## src/rtl/reg_scoreboard.sv

```systemverilog
// Purpose : per-register outstanding-write counters for the integer register file; stalls issue on RAW/WAW/saturation hazards.
// Latency : stall/issue_fire are combinational; counter, busy_vec, err and stall_cycles update on the next rising edge.
// Backpres: stall holds decode; writeback is never backpressured. Optional macro SB_WB_BYPASS_EN lets a same-cycle writeback clear a RAW/WAW hazard.
module reg_scoreboard #(
  parameter int ADDRESS_WIDTH = 5,
  parameter int CNT_WIDTH     = 2,
  parameter bit WAW_STALL     = 1'b1,
  parameter int STAT_WIDTH    = 32
) (
  input  logic                        clk,
  input  logic                        rst,
  input  logic                        issue_valid,
  input  logic [ADDRESS_WIDTH-1:0]    issue_rs1,
  input  logic [ADDRESS_WIDTH-1:0]    issue_rs2,
  input  logic [ADDRESS_WIDTH-1:0]    issue_rd,
  input  logic                        issue_use_rs1,
  input  logic                        issue_use_rs2,
  input  logic                        issue_wr_rd,
  input  logic                        wb_valid,
  input  logic [ADDRESS_WIDTH-1:0]    wb_rd,
  output logic                        stall,
  output logic                        issue_fire,
  output logic [2**ADDRESS_WIDTH-1:0] busy_vec,
  output logic                        err,
  output logic [STAT_WIDTH-1:0]       stall_cycles
);

  localparam int NUM_REGS = 2**ADDRESS_WIDTH;
  localparam logic [CNT_WIDTH-1:0]     CNT_MAX  = '1;
  localparam logic [CNT_WIDTH-1:0]     CNT_ONE  = CNT_WIDTH'(1);
  localparam logic [CNT_WIDTH-1:0]     CNT_ZERO = '0;
  localparam logic [ADDRESS_WIDTH-1:0] X0       = '0;

  // Individual hazard terms kept together so the stall reduction stays readable.
  typedef struct packed {
    logic raw1;
    logic raw2;
    logic waw;
    logic sat;
  } hazard_t;

  logic [CNT_WIDTH-1:0] cnt_q [NUM_REGS];

  logic [CNT_WIDTH-1:0] cnt_rs1, cnt_rs2, cnt_rd, cnt_wb;
  logic                 byp_rs1, byp_rs2, byp_rd;
  hazard_t              haz;
  logic                 inc_en, dec_en, same_reg, err_set;

  // Look up the counters addressed by the current issue and writeback.
  always_comb begin
    cnt_rs1 = cnt_q[issue_rs1];
    cnt_rs2 = cnt_q[issue_rs2];
    cnt_rd  = cnt_q[issue_rd];
    cnt_wb  = cnt_q[wb_rd];
  end

  // A writeback retiring the last pending write makes the value readable this cycle
  // only when the register file writes on the falling edge.
  always_comb begin
`ifdef SB_WB_BYPASS_EN
    byp_rs1 = wb_valid && (wb_rd == issue_rs1) && (cnt_rs1 == CNT_ONE);
    byp_rs2 = wb_valid && (wb_rd == issue_rs2) && (cnt_rs2 == CNT_ONE);
    byp_rd  = wb_valid && (wb_rd == issue_rd)  && (cnt_rd  == CNT_ONE);
`else
    byp_rs1 = 1'b0;
    byp_rs2 = 1'b0;
    byp_rd  = 1'b0;
`endif
  end

  // Hazard detection; x0 never creates a hazard and saturation ignores the bypass.
  always_comb begin
    haz      = '0;
    haz.raw1 = issue_use_rs1 && (issue_rs1 != X0) && (cnt_rs1 != CNT_ZERO) && !byp_rs1;
    haz.raw2 = issue_use_rs2 && (issue_rs2 != X0) && (cnt_rs2 != CNT_ZERO) && !byp_rs2;
    haz.waw  = WAW_STALL && issue_wr_rd && (issue_rd != X0) && (cnt_rd != CNT_ZERO) && !byp_rd;
    haz.sat  = issue_wr_rd && (issue_rd != X0) && (cnt_rd == CNT_MAX);
    stall      = issue_valid && (|haz);
    issue_fire = issue_valid && !stall;
  end

  // Counter update controls; an issue and writeback to the same register cancel out.
  always_comb begin
    inc_en   = issue_fire && issue_wr_rd && (issue_rd != X0);
    dec_en   = wb_valid && (wb_rd != X0);
    same_reg = inc_en && dec_en && (issue_rd == wb_rd);
    err_set  = dec_en && !same_reg && (cnt_wb == CNT_ZERO);
  end

  // Per-register counters, sticky error flag and stall statistics.
  always_ff @(posedge clk) begin
    if (rst) begin
      for (int r = 0; r < NUM_REGS; r++) begin
        cnt_q[r] <= '0;
      end
      err          <= 1'b0;
      stall_cycles <= '0;
    end else begin
      cnt_q[0] <= '0;
      for (int r = 1; r < NUM_REGS; r++) begin
        if (!same_reg) begin
          if (inc_en && (issue_rd == ADDRESS_WIDTH'(r))) begin
            cnt_q[r] <= cnt_q[r] + CNT_ONE;
          end else if (dec_en && (wb_rd == ADDRESS_WIDTH'(r)) && (cnt_q[r] != CNT_ZERO)) begin
            cnt_q[r] <= cnt_q[r] - CNT_ONE;
          end
        end
      end
      err <= err | err_set;
      if (stall) begin
        stall_cycles <= stall_cycles + STAT_WIDTH'(1);
      end
    end
  end

  // Busy view of the counters for downstream status.
  always_comb begin
    busy_vec = '0;
    for (int r = 0; r < NUM_REGS; r++) begin
      busy_vec[r] = (cnt_q[r] != CNT_ZERO);
    end
  end

endmodule
```

## config.mk

```make
export PLATFORM = ihp-sg13g2
export DESIGN_NAME = reg_scoreboard
export DESIGN_NICKNAME = d
export VERILOG_FILES = /design/src/rtl/reg_scoreboard.sv
export SDC_FILE = /design/constraint.sdc
export NUM_CORES = 1
export LEC_CHECK = 0
export BUFFER_PORTS_ARGS = -buffer_cell sg13g2_buf_2
export CORE_MARGIN = 20
export CORE_UTILIZATION = 60
export CTS_CLUSTER_SIZE = 6
export DETAILED_ROUTE_END_ITERATION = 6
export GPL_TIMING_DRIVEN = 0
export PLACE_DENSITY_LB_ADDON = 0.08
export SLEW_MARGIN = 40
export SYNTH_ARGS = -nofsm -noshare
export SYNTH_HDL_FRONTEND = slang
export SYNTH_SLANG_ARGS = --single-unit
```

## constraint.sdc

```tcl
create_clock -name clk -period 2.2 [get_ports clk]
set_clock_uncertainty 0.2 [all_clocks]
set_input_delay 0.11 -clock clk [delete_from_list [all_inputs] [get_ports clk]]
set_output_delay 0.11 -clock clk [all_outputs]
set_load 0.01 [all_outputs]
```

**Yosys cells after proc, flatten, opt, wreduce, memory -nomap -nowiden**

Memories as Yosys holds them, arrays and structs flattened.
Cells that the tools add are included.

- Equal/unequal tests: 64
- Muxes and demuxes: 345
- Bitwise operators: 64
- Reductions and logical operators: 152
- Add/subtract/negate cells: 63

Operator list:

| kind | number |
|---|---|
| $mux 1 | 282 |
| $eq 5x5->1 const B | 32 |
| $mux 2 | 63 |
| $logic_and 1x1->1 | 109 |
| $eq 5x4->1 const B | 16 |
| $reduce_bool 2->1 | 35 |
| $or 1x1->1 | 64 |
| $add 2x1->2 const B | 31 |
| $sub 2x1->2 const B | 31 |
| $eq 5x3->1 const B | 8 |
| $add 32x1->32 const B | 1 |
| $eq 5x2->1 const B | 4 |
| $reduce_bool 5->1 | 4 |
| $eq 5x1->1 const B | 2 |
| $eq 5x5->1 | 1 |
| $reduce_or 4->1 | 1 |
| $eq 2x2->1 const B | 1 |
| $logic_not 1->1 | 2 |
| $logic_not 2->1 | 1 |

- Logic and storage cells: 691
- Memories kept: 1
- RAM bits: 64
- Register bits after elaboration: 33
- Bits of input ports: 27
- Output and inout port bits: 67

Memories:

| name | words | width | read ports | clocked after Yosys merged registers in | write ports | line | source |
|---|---|---|---|---|---|---|---|
| cnt_q | 32 | 2 | 36 | 0 | 32 | 42 | `logic [CNT_WIDTH-1:0] cnt_q [NUM_REGS];` |

**Depth between registers and ports, before layout**

Gate-level depths: netlist of the first run.

- Word-level depth: 16
- Mapped depth: 12
- Depth with buffers taken out: 9

**Worst setup path before layout of the first run**

Ideal clock, no wire load.

- Kind: reg2reg
- From: register stall_cycles[13]
- To: register stall_cycles[30]
- Stages on the path, launching flop included: 10
- Required time: 1.878 ns
- Library setup time: 0.122 ns
- Slack: 0.393 ns
- Buffers on the path: 1
- Clock period less this slack: 1.807 ns
- Arrival: 1.485 ns
- Cells stage by stage: dfrbpq_1 -> and4_1 -> nand4_1 -> or2_1 -> nor2_2 -> nand4_1 -> or4_1 -> buf_4 -> nor4_2 -> mux2_1

- Word-level cells in the longest chain between the ends: 1

RTL lines:

| item | line | source |
|---|---|---|
| start: declaration | 25 | `output logic [STAT_WIDTH-1:0] stall_cycles` |
| start signal: assignment | 111 | `stall_cycles <= stall_cycles + STAT_WIDTH'(1);` |
| $add 32x1->32 | 111 |  |

Every way passes these cells.
A chain may end at the register's enable or synchronous reset.

**Worst setup path in the final report of the first run**

- From: register stall_cycles[13]
- To: register stall_cycles[31]

Same word-level chain as after synthesis.

==> results of run 1 <==
final timing paths:
path                                                    start  slack, ns                             to  cells after the start
worst min-delay path                                 wb_rd[4]       0.04         cnt_q[17][1]$_DFFE_PP_                      4
worst max-delay path            stall_cycles[13]$_SDFFE_PP0P_        0.1  stall_cycles[31]$_SDFFE_PP0P_                      9
worst max register to register  stall_cycles[13]$_SDFFE_PP0P_        0.1  stall_cycles[31]$_SDFFE_PP0P_                      9
worst min register to register      cnt_q[8][1]$_SDFFCE_PN0P_       0.09      cnt_q[8][1]$_SDFFCE_PN0P_                      2
worst min-delay path, stage by stage:
cell	delay (ns)
buf_1	0.14
nand3_1	0.08
nor2_1	0.05
nor3_1	0.08
timing repair:
| item | 4_1_cts | 5_1_grt |
|---|---|---|
| hold buffers | 3 | 0 |
| gates resized for setup | 28 | 33 |
| setup endpoints to repair | 35 | 49 |
| setup buffers | 6 | 10 |
| hold endpoints to repair | 3 | 0 |
| pin swaps | 5 | 12 |
| gates cloned | 0 | 0 |
logic make-up after synthesis:
logic type	after synthesis
AO/OA/AOI/OAI	112
XOR/XNOR	4
AND/OR/NAND/NOR	405
other	2
buffers and inverters	145
multiplexers	62
flip-flops	95
layer usage:
metal   GRT usage  vias up  routed length (um)
Metal1          -     3318                   -
Metal2      0.281     2934               14400
Metal3      0.196      304               13800
Metal4    0.00310        4                1790
Metal5          0        -                   8
flip-flops by register name (all words and copies together), names as in the netlist:
name,count
stall_cycles,32
cnt_q,62
err,1
power by group:
part | switching [mW] | internal (mW)
Sequential | 0.00485 | 2.35
Clock | 0.544 | 1.09
Combinational | 0.229 | 0.170
layout make-up:
type	instances	area share
Buffer	61	0.0359
Clock buffer	17	0.0499
Clock inverter	1	0.000362
Inverter	81	0.0298
Multi-Input combinational cell	583	0.448
Sequential cell	95	0.310
Tie cell	96	0.0464
Timing Repair Buffer	135	0.0793
cell usage after synthesis (all sizes together):
| master | instances |
|---|---|
| nor2 | 108 |
| dfrbpq | 95 |
| inv | 81 |
| buf | 64 |
| nor3 | 61 |
| o21ai | 56 |
| nor2b | 54 |
| nand2 | 37 |
| mux2 | 33 |
| mux4 | 29 |
| nand3 | 27 |
| a22oi | 25 |
| nand2b | 21 |
| or2 | 21 |
| a21oi | 19 |
| and2 | 19 |
| nor4 | 15 |
| nand3b | 14 |
| nand4 | 10 |
| a221oi | 8 |
| or3 | 8 |
| and3 | 5 |
| a21o | 4 |
| and4 | 3 |
| xor2 | 3 |
| or4 | 2 |
| tiehi | 1 |
| tielo | 1 |
| xnor2 | 1 |
per-stage QoR:
stage | total power, mW | setup WS [ns] | area, um2 | setup TNS, ns
finish | 4.38 | 0.0950 | 15000 | 0
global placement | 2.71 | 0.116 | 13600 | 0
floorplan | 2.62 | 0.393 | 12900 | 0
global route | 4.49 | -0.0167 | 15000 | -0.0305
detailed placement | 2.74 | -0.129 | 13900 | -1.27
CTS | 4.38 | 0.00514 | 14800 | 0
==> flow_metrics.py, run 1 <==
metrics = {
    "global_routing": {
        "grt_pass1_wl_um": 44500,
        "grt_pass1_vias": 6321,
        "gr-total-overflow": 0,
        "grt_start_max_net_pins": 17,
        "track_usage": 0.118,
        "antenna_found_initial": 0,
    },
    "logic_synthesis": {
        "yosysSeqAreaShare": 0.381,
        "yosysTopAreaCellShare": 0.381,
        "synthCells": 825,
        "syn_area_um2": 12200,
        "synth-simple-area-share": 0.301,
        "syn_area_per_cell_um2": 14.8,
        "synth-xor-area-share": 0.00475,
        "netlist_top_cells_area": "dfrbpq_1 38%, mux4_1 9.0%, nor2_1 6.4%",
        "synth_comb_area_leader": "simple AND/OR/NAND/NOR gates",
        "synth_top_cell_by_area": "dfrbpq_1",
        "ys_seq_elements": 95,
        "synthMuxAreaShare": 0.139,
        "yosysWarnings": 1,
        "yosysUniqueCellTypes": 38,
        "synth_compound_area_frac": 0.0915,
    },
    "critical_path": {
        "cp_common_cell": "nand4_1",
        "critPathMaxStageDelay_ns": 0.27,
        "cp.arrival_ns": 2.09,
        "crit_family": "simple AND/OR/NAND/NOR gates",
        "start_kind": "register",
        "worst_ep_required_time_ns": 2.18,
        "crit_chain": "and4_1 -> nand4_1 -> or2_1 -> nor2_2 -> nand4_1 -> or4_1 -> buf_4 -> nor4_2 -> mux2_1",
        "crit_buf_inv": 1,
        "cp_slowest_cell": "nand4_1",
        "crit_type": "reg2reg",
        "cp_max_fo": 6,
        "end_kind": "register",
    },
    "floorplan": {
        "taps": 0,
        "die_area_um2": 33400,
        "io_pins": 94,
        "start_util": 0.613,
        "rows": 37,
        "die_width_um": 183,
        "die_h_um": 183,
        "core_um2": 19900,
    },
    "timing": {
        "period_needed_ns": 2.10,
        "drv_fanout": 1,
        "final-hold-violation-count": 0,
        "drv_slew": 0,
        "timing.hold.ws_ns": 0.0352,
        "finalSetupViolCount": 0,
        "max_slew_margin": 0.788,
        "rsz0062_at_grt": "yes",
        "worst_pin_slew_ns": 0.532,
        "clock.fmax_mhz": 475,
        "finalCritPeriodShare": 0.957,
    },
    "power_and_ir_drop": {
        "p_per_area_nw_per_um2": 292,
        "leakagePower_nw": 388,
        "max-vdd-ir-drop_mv": 6.49,
    },
    "run_status": {
        "outcome": "finished with violations",
        "violations": "max-fanout violations",
    },
    "route": {
        "wirelength_um": 30000,
        "ant_nets": 0,
        "drt_iter0_drc": 456,
        "routedWlPerCell_um": 28.1,
        "drtPass1Iterations": 5,
        "num_vias": 6560,
        "drc_errors": 0,
        "via_per_inst": 6.14,
    },
    "clock_tree": {
        "numClockSinks": 95,
        "cts_buffers": 17,
        "htreeDepth": 4,
        "clk_latency_ns": 0.30,
        "clockBufferDepth": 2,
        "cts_tree": "done",
        "root_buffer": "buf_8",
        "clkTransAtPathRegs_ns": 0.03,
    },
    "cells_and_area": {
        "drive_gt1_frac": 0.175,
        "final_cell_mix": "96 x buf_2, 95 x tiehi, 88 x dfrbpq_1, 86 x buf_1, 80 x nor2_1",
        "diodes": 0,
        "area_delta_synth_final_pct": 23.0,
        "register_area_um2": 4670,
        "layout.nets": 1097,
        "fillers": 939,
        "layout_commonest_cell": "buf_2",
        "layout.cells.non_filler": 1069,
        "fin_util": 0.754,
        "multi_input_area_um2": 6730,
    },
    "placed_design": {
        "io_buffers": 76,
        "place_congestion": 0.524,
        "dp_hpwl_um": 23300,
        "dp.cells": 1035,
    },
    "flow_run": {
        "maxCapViolations": 0,
    },
    "worst_hold_path": {
        "hp-class": "in2reg",
    },
}
(Power assumes the default switching activity.)
==> inputs of run 2 (changes only) <==
CORE_UTILIZATION = 54   (was 60)
SLEW_MARGIN = 15   (was 40)
clock period = 1.8 ns   (was 2.2 ns; I/O delays follow)
==> flow_metrics.py, run 2 (synthesis results as in run 1) <==
metrics = {
    "run_status": {
        "outcome": "finished with violations",
        "violations": "negative hold slack, max-fanout violations, negative setup slack",
    },
    "floorplan": {
        "core_um2": 22100,
        "start_util": 0.552,
        "die_h_um": 190,
        "rows": 39,
        "io_pins": 94,
        "die_width_um": 190,
        "die_area_um2": 36300,
        "taps": 0,
    },
    "timing": {
        "finalCritPeriodShare": 1.13,
        "setup_ws_ns": -0.239,
        "final-hold-violation-count": 1,
        "rsz0062_at_grt": "yes",
        "drv_slew": 0,
        "period_needed_ns": 2.04,
        "worst_pin_slew_ns": 0.476,
        "drv_fanout": 1,
        "finalSetupViolCount": 68,
        "timing.hold.ws_ns": -0.101,
        "setup_tns_ns": -9.80,
        "max_slew_margin": 0.810,
        "clock.fmax_mhz": 491,
    },
    "clock_tree": {
        "holdBufCountCts": 2,
        "htreeDepth": 4,
        "clk_latency_ns": 0.30,
        "cts_tree": "done",
        "cts_buffers": 17,
        "clkTransAtPathRegs_ns": 0.03,
        "numClockSinks": 95,
        "clockBufferDepth": 2,
        "root_buffer": "buf_8",
    },
    "global_routing": {
        "antenna_found_initial": 0,
        "grt_pass1_wl_um": 47900,
        "track_usage": 0.117,
        "grt_start_max_net_pins": 17,
        "grt_pass1_vias": 6741,
        "gr-total-overflow": 0,
    },
    "power_and_ir_drop": {
        "leakagePower_nw": 469,
        "max-vdd-ir-drop_mv": 5.98,
        "p_total_mw": 5.51,
        "p_per_area_nw_per_um2": 338,
    },
    "critical_path": {
        "start_kind": "register",
        "crit_family": "multiplexers",
        "cp_max_fo": 8,
        "cp.arrival_ns": 2.01,
        "end_kind": "register",
        "worst_ep_required_time_ns": 1.78,
        "cp_slowest_cell": "dfrbpq_1",
        "crit_chain": "nor2_2 -> mux4_1 -> mux2_1 -> a21o_1 -> a221oi_1 -> nor3_2 -> buf_8 -> buf_1 -> buf_8 -> buf_8 -> buf_8 -> nor3_2 -> mux2_1",
        "crit_buf_inv": 5,
        "cp_common_cell": "buf_8",
        "critPathMaxStageDelay_ns": 0.21,
        "crit_type": "reg2reg",
    },
    "placed_design": {
        "pre_cts_slack_ns": -0.608,
        "io_buffers": 76,
        "dp_hpwl_um": 23900,
        "dpl_cell_area_um2": 13900,
        "dp.cells": 1035,
        "place_congestion": 0.527,
    },
    "cells_and_area": {
        "fin_util": 0.736,
        "layout.cells.non_filler": 1160,
        "area_delta_synth_final_pct": 33.3,
        "drive_gt1_frac": 0.216,
        "layout.nets": 1188,
        "largest_reg_flops": 62,
        "regMostFlops": "cnt_q",
        "layout_commonest_cell": "buf_1",
        "reg_top3": "cnt_q x62, stall_cycles x32, err x1",
        "final_cell_mix": "168 x buf_1, 95 x tiehi, 94 x buf_2, 79 x nor2_1, 77 x inv_1",
        "diodes": 0,
        "final_area_um2": 16300,
    },
    "route": {
        "drt_iter0_drc": 457,
        "wl_metal3_um": 14800,
        "metal2Wirelength_um": 15800,
        "num_vias": 7049,
        "routedWlPerCell_um": 28.3,
        "drc_errors": 0,
        "ant_nets": 0,
        "via_per_inst": 6.08,
        "drtPass1Iterations": 5,
        "metal4_length_um": 2190,
        "wirelength_um": 32800,
    },
    "worst_hold_path": {
        "hp-class": "in2reg",
    },
    "flow_run": {
        "maxCapViolations": 0,
    },
}
## run 2: changes by cell type in the layout (fill, tap and decap cells not counted), sizes merged
cell	change
buf	+92
dlygate4sd3	-1
## run 2: final timing paths
check	from	to	slack [ns]	cells past startpoint
setup reg to reg	cnt_q[31][1]$_SDFFCE_PP0P_	stall_cycles[2]$_SDFFE_PP0P_	-0.24	13
hold reg to reg	cnt_q[8][1]$_SDFFCE_PN0P_	cnt_q[8][1]$_SDFFCE_PN0P_	0.09	2
hold / removal	issue_valid	stall_cycles[6]$_SDFFE_PP0P_	-0.10	3
setup / recovery	cnt_q[31][1]$_SDFFCE_PP0P_	stall_cycles[2]$_SDFFE_PP0P_	-0.24	13
## run 2: where the power goes
group	switching (mW)	total, mW	internal (mW)
combinational	0.320	0.630	0.310
sequential	0.00439	2.88	2.87
clock	0.667	2.00	1.33
## run 2: timing repair
| action | CTS | global route |
|---|---|---|
| pin swaps | 39 | 48 |
| endpoints found under the setup margin | 70 | 71 |
| cloned | 0 | 0 |
| setup buffers | 50 | 61 |
| gates resized for setup | 114 | 40 |
| hold endpoints to repair | 3 | 1 |
## run 2: tightest hold or removal path, cell delays in order
cell and delay (ns):
buf_1 0.07, nand3b_1 0.07, mux2_1 0.11
## run 2: metal layers
layer   share of wire  vias up  global-route usage
Metal3           0.45      341               0.195
Metal1              -     3503                   -
Metal2           0.48     3197               0.280
Metal5         0.0017        -                   0
Metal4          0.067        8             0.00396
## run 2: area by class of cell
class / instances / area, um2
timing repair buffer: 228 / 2160
multi-input combinational: 583 / 6860
buffer: 59 / 646
clock buffer: 17 / 749
fill: 1043 / 5860
sequential: 95 / 4720
tie: 96 / 697
inverter: 81 / 450
clock inverter: 1 / 5.44
==> inputs of run 3 (changes only) <==
CORE_UTILIZATION = 55   (was 54)
CTS_BUF_LIST = sg13g2_buf_8   (was not set)
==> flow_metrics.py, run 3 (synthesis results as in run 1) <==
metrics = {
    "run_status": {
        "outcome": "finished with violations",
        "violations": "max-fanout violations, negative setup slack",
    },
    "cells_and_area": {
        "diodes": 0,
        "drive_gt1_frac": 0.211,
        "reg_top3": "cnt_q x62, stall_cycles x32, err x1",
        "layout_commonest_cell": "buf_1",
        "area_delta_synth_final_pct": 28.1,
        "layout.nets": 1153,
        "largest_reg_flops": 62,
        "final_cell_mix": "132 x buf_1, 95 x tiehi, 93 x buf_2, 80 x nor2_1, 76 x inv_1",
        "regMostFlops": "cnt_q",
    },
    "global_routing": {
        "track_usage": 0.117,
        "grt_pass1_wl_um": 47600,
        "gr-total-overflow": 0,
        "use_metal3": 0.191,
        "antenna_found_initial": 0,
        "grtUsagemetal4": 0.00336,
        "gr-max-usage-layer": "Metal2",
        "grt_pass1_vias": 6743,
        "metal2_usage": 0.282,
        "grt_start_max_net_pins": 17,
    },
    "clock_tree": {
        "htreeDepth": 4,
        "cts_buffers": 17,
        "clockBufferDepth": 2,
        "root_buffer": "buf_8",
        "cts_tree": "done",
        "clk_latency_ns": 0.23,
        "clkTransAtPathRegs_ns": 0.03,
        "numClockSinks": 95,
    },
    "critical_path": {
        "cp_max_fo": 8,
        "crit_type": "reg2reg",
        "worst_ep_required_time_ns": 1.72,
        "start_kind": "register",
        "end_kind": "register",
        "cp.arrival_ns": 1.90,
    },
    "timing": {
        "drv_slew": 0,
        "finalSetupViolCount": 69,
        "setup_ws_ns": -0.179,
        "drv_fanout": 1,
        "timing.hold.ws_ns": 0.0807,
        "period_needed_ns": 1.98,
        "max_slew_margin": 0.813,
        "rsz0062_at_grt": "yes",
        "worst_pin_slew_ns": 0.470,
        "setup_tns_ns": -7.60,
        "final-hold-violation-count": 0,
        "clock.fmax_mhz": 505,
        "finalCritPeriodShare": 1.10,
    },
    "route": {
        "via_per_inst": 6.05,
        "drt_iter0_drc": 492,
        "drc_errors": 0,
        "routedWlPerCell_um": 28.2,
        "drtPass1Iterations": 4,
        "num_vias": 6805,
        "ant_nets": 0,
        "wirelength_um": 31700,
    },
    "floorplan": {
        "io_pins": 94,
        "rows": 38,
        "start_util": 0.572,
        "taps": 0,
        "die_width_um": 189,
        "die_h_um": 189,
        "die_area_um2": 35800,
        "core_um2": 21400,
    },
    "flow_run": {
        "maxCapViolations": 0,
    },
    "placed_design": {
        "dp_hpwl_um": 23600,
        "io_buffers": 76,
        "place_congestion": 0.516,
    },
    "power_and_ir_drop": {
        "max-vdd-ir-drop_mv": 4.42,
        "leakagePower_nw": 451,
        "p_per_area_nw_per_um2": 300,
    },
    "worst_hold_path": {
        "hp-class": "in2reg",
    },
}
## run 3: worst paths after layout
check,start,to,slack [ns],cells after the start
worst max register to register,cnt_q[2][0]$_SDFFCE_PN0P_,stall_cycles[9]$_SDFFE_PP0P_,-0.18,13
worst max-delay path,cnt_q[2][0]$_SDFFCE_PN0P_,stall_cycles[9]$_SDFFE_PP0P_,-0.18,13
worst min-delay path,issue_wr_rd,cnt_q[29][0]$_SDFFCE_PP0P_,0.08,5
worst min register to register,cnt_q[16][1]$_SDFFCE_PN0P_,cnt_q[16][1]$_SDFFCE_PN0P_,0.09,2
## run 3: layout make-up
type | count | area, um2
fillers | 997 | 5720
tie cells | 96 | 697
multi-input cells | 583 | 6840
clock buffers | 17 | 401
repair buffers | 194 | 1970
plain buffers | 58 | 577
clock inverters | 1 | 5.44
flip-flops and latches | 95 | 4710
inverters | 81 | 452
## run 3: critical path, stage by stage, from the launching register on
cell and delay [ns]:
dfrbpq_2 0.21, nor2_2 0.13, buf_1 0.10, nor2_1 0.03
mux4_1 0.23, a21oi_2 0.07, a221oi_1 0.08, nor3_1 0.13
buf_4 0.16, buf_2 0.10, buf_8 0.09, buf_16 0.08
nand3b_1 0.08, mux2_1 0.17
## run 3: layer usage
metal | wire (um) | vias up
Metal4 | 1420 | 5
Metal1 | - | 3438
Metal3 | 14100 | 235
Metal5 | 22 | -
Metal2 | 16100 | 3127
## run 3: per-stage QoR
stage	cells	total power [mW]	area, um2	utilization	setup slack (ns)
final	1125	4.70	15700	0.732	-0.179
after global routing	1125	4.82	15700	0.732	-0.283
after CTS	1116	4.66	15500	0.723	-0.143
after detailed placement	1035	3.35	13900	0.650	-0.575
after global placement	995	3.31	13600	0.636	-0.237
after floorplan	919	3.20	12900	-	0.00120
## run 3: what timing repair did
item / in CTS / in global routing
pin swaps: 47 / 33
endpoints found under the setup margin: 70 / 71
setup buffers: 66 / 13
hold buffers: 3 / 0
endpoints found under the hold margin: 3 / 0
resized for setup: 125 / 23
## run 3: power breakdown
part / internal [mW] / switching, mW / total, mW
combinational: 0.296 / 0.316 / 0.612
sequential: 2.87 / 0.00381 / 2.87
clock: 0.689 / 0.528 / 1.22
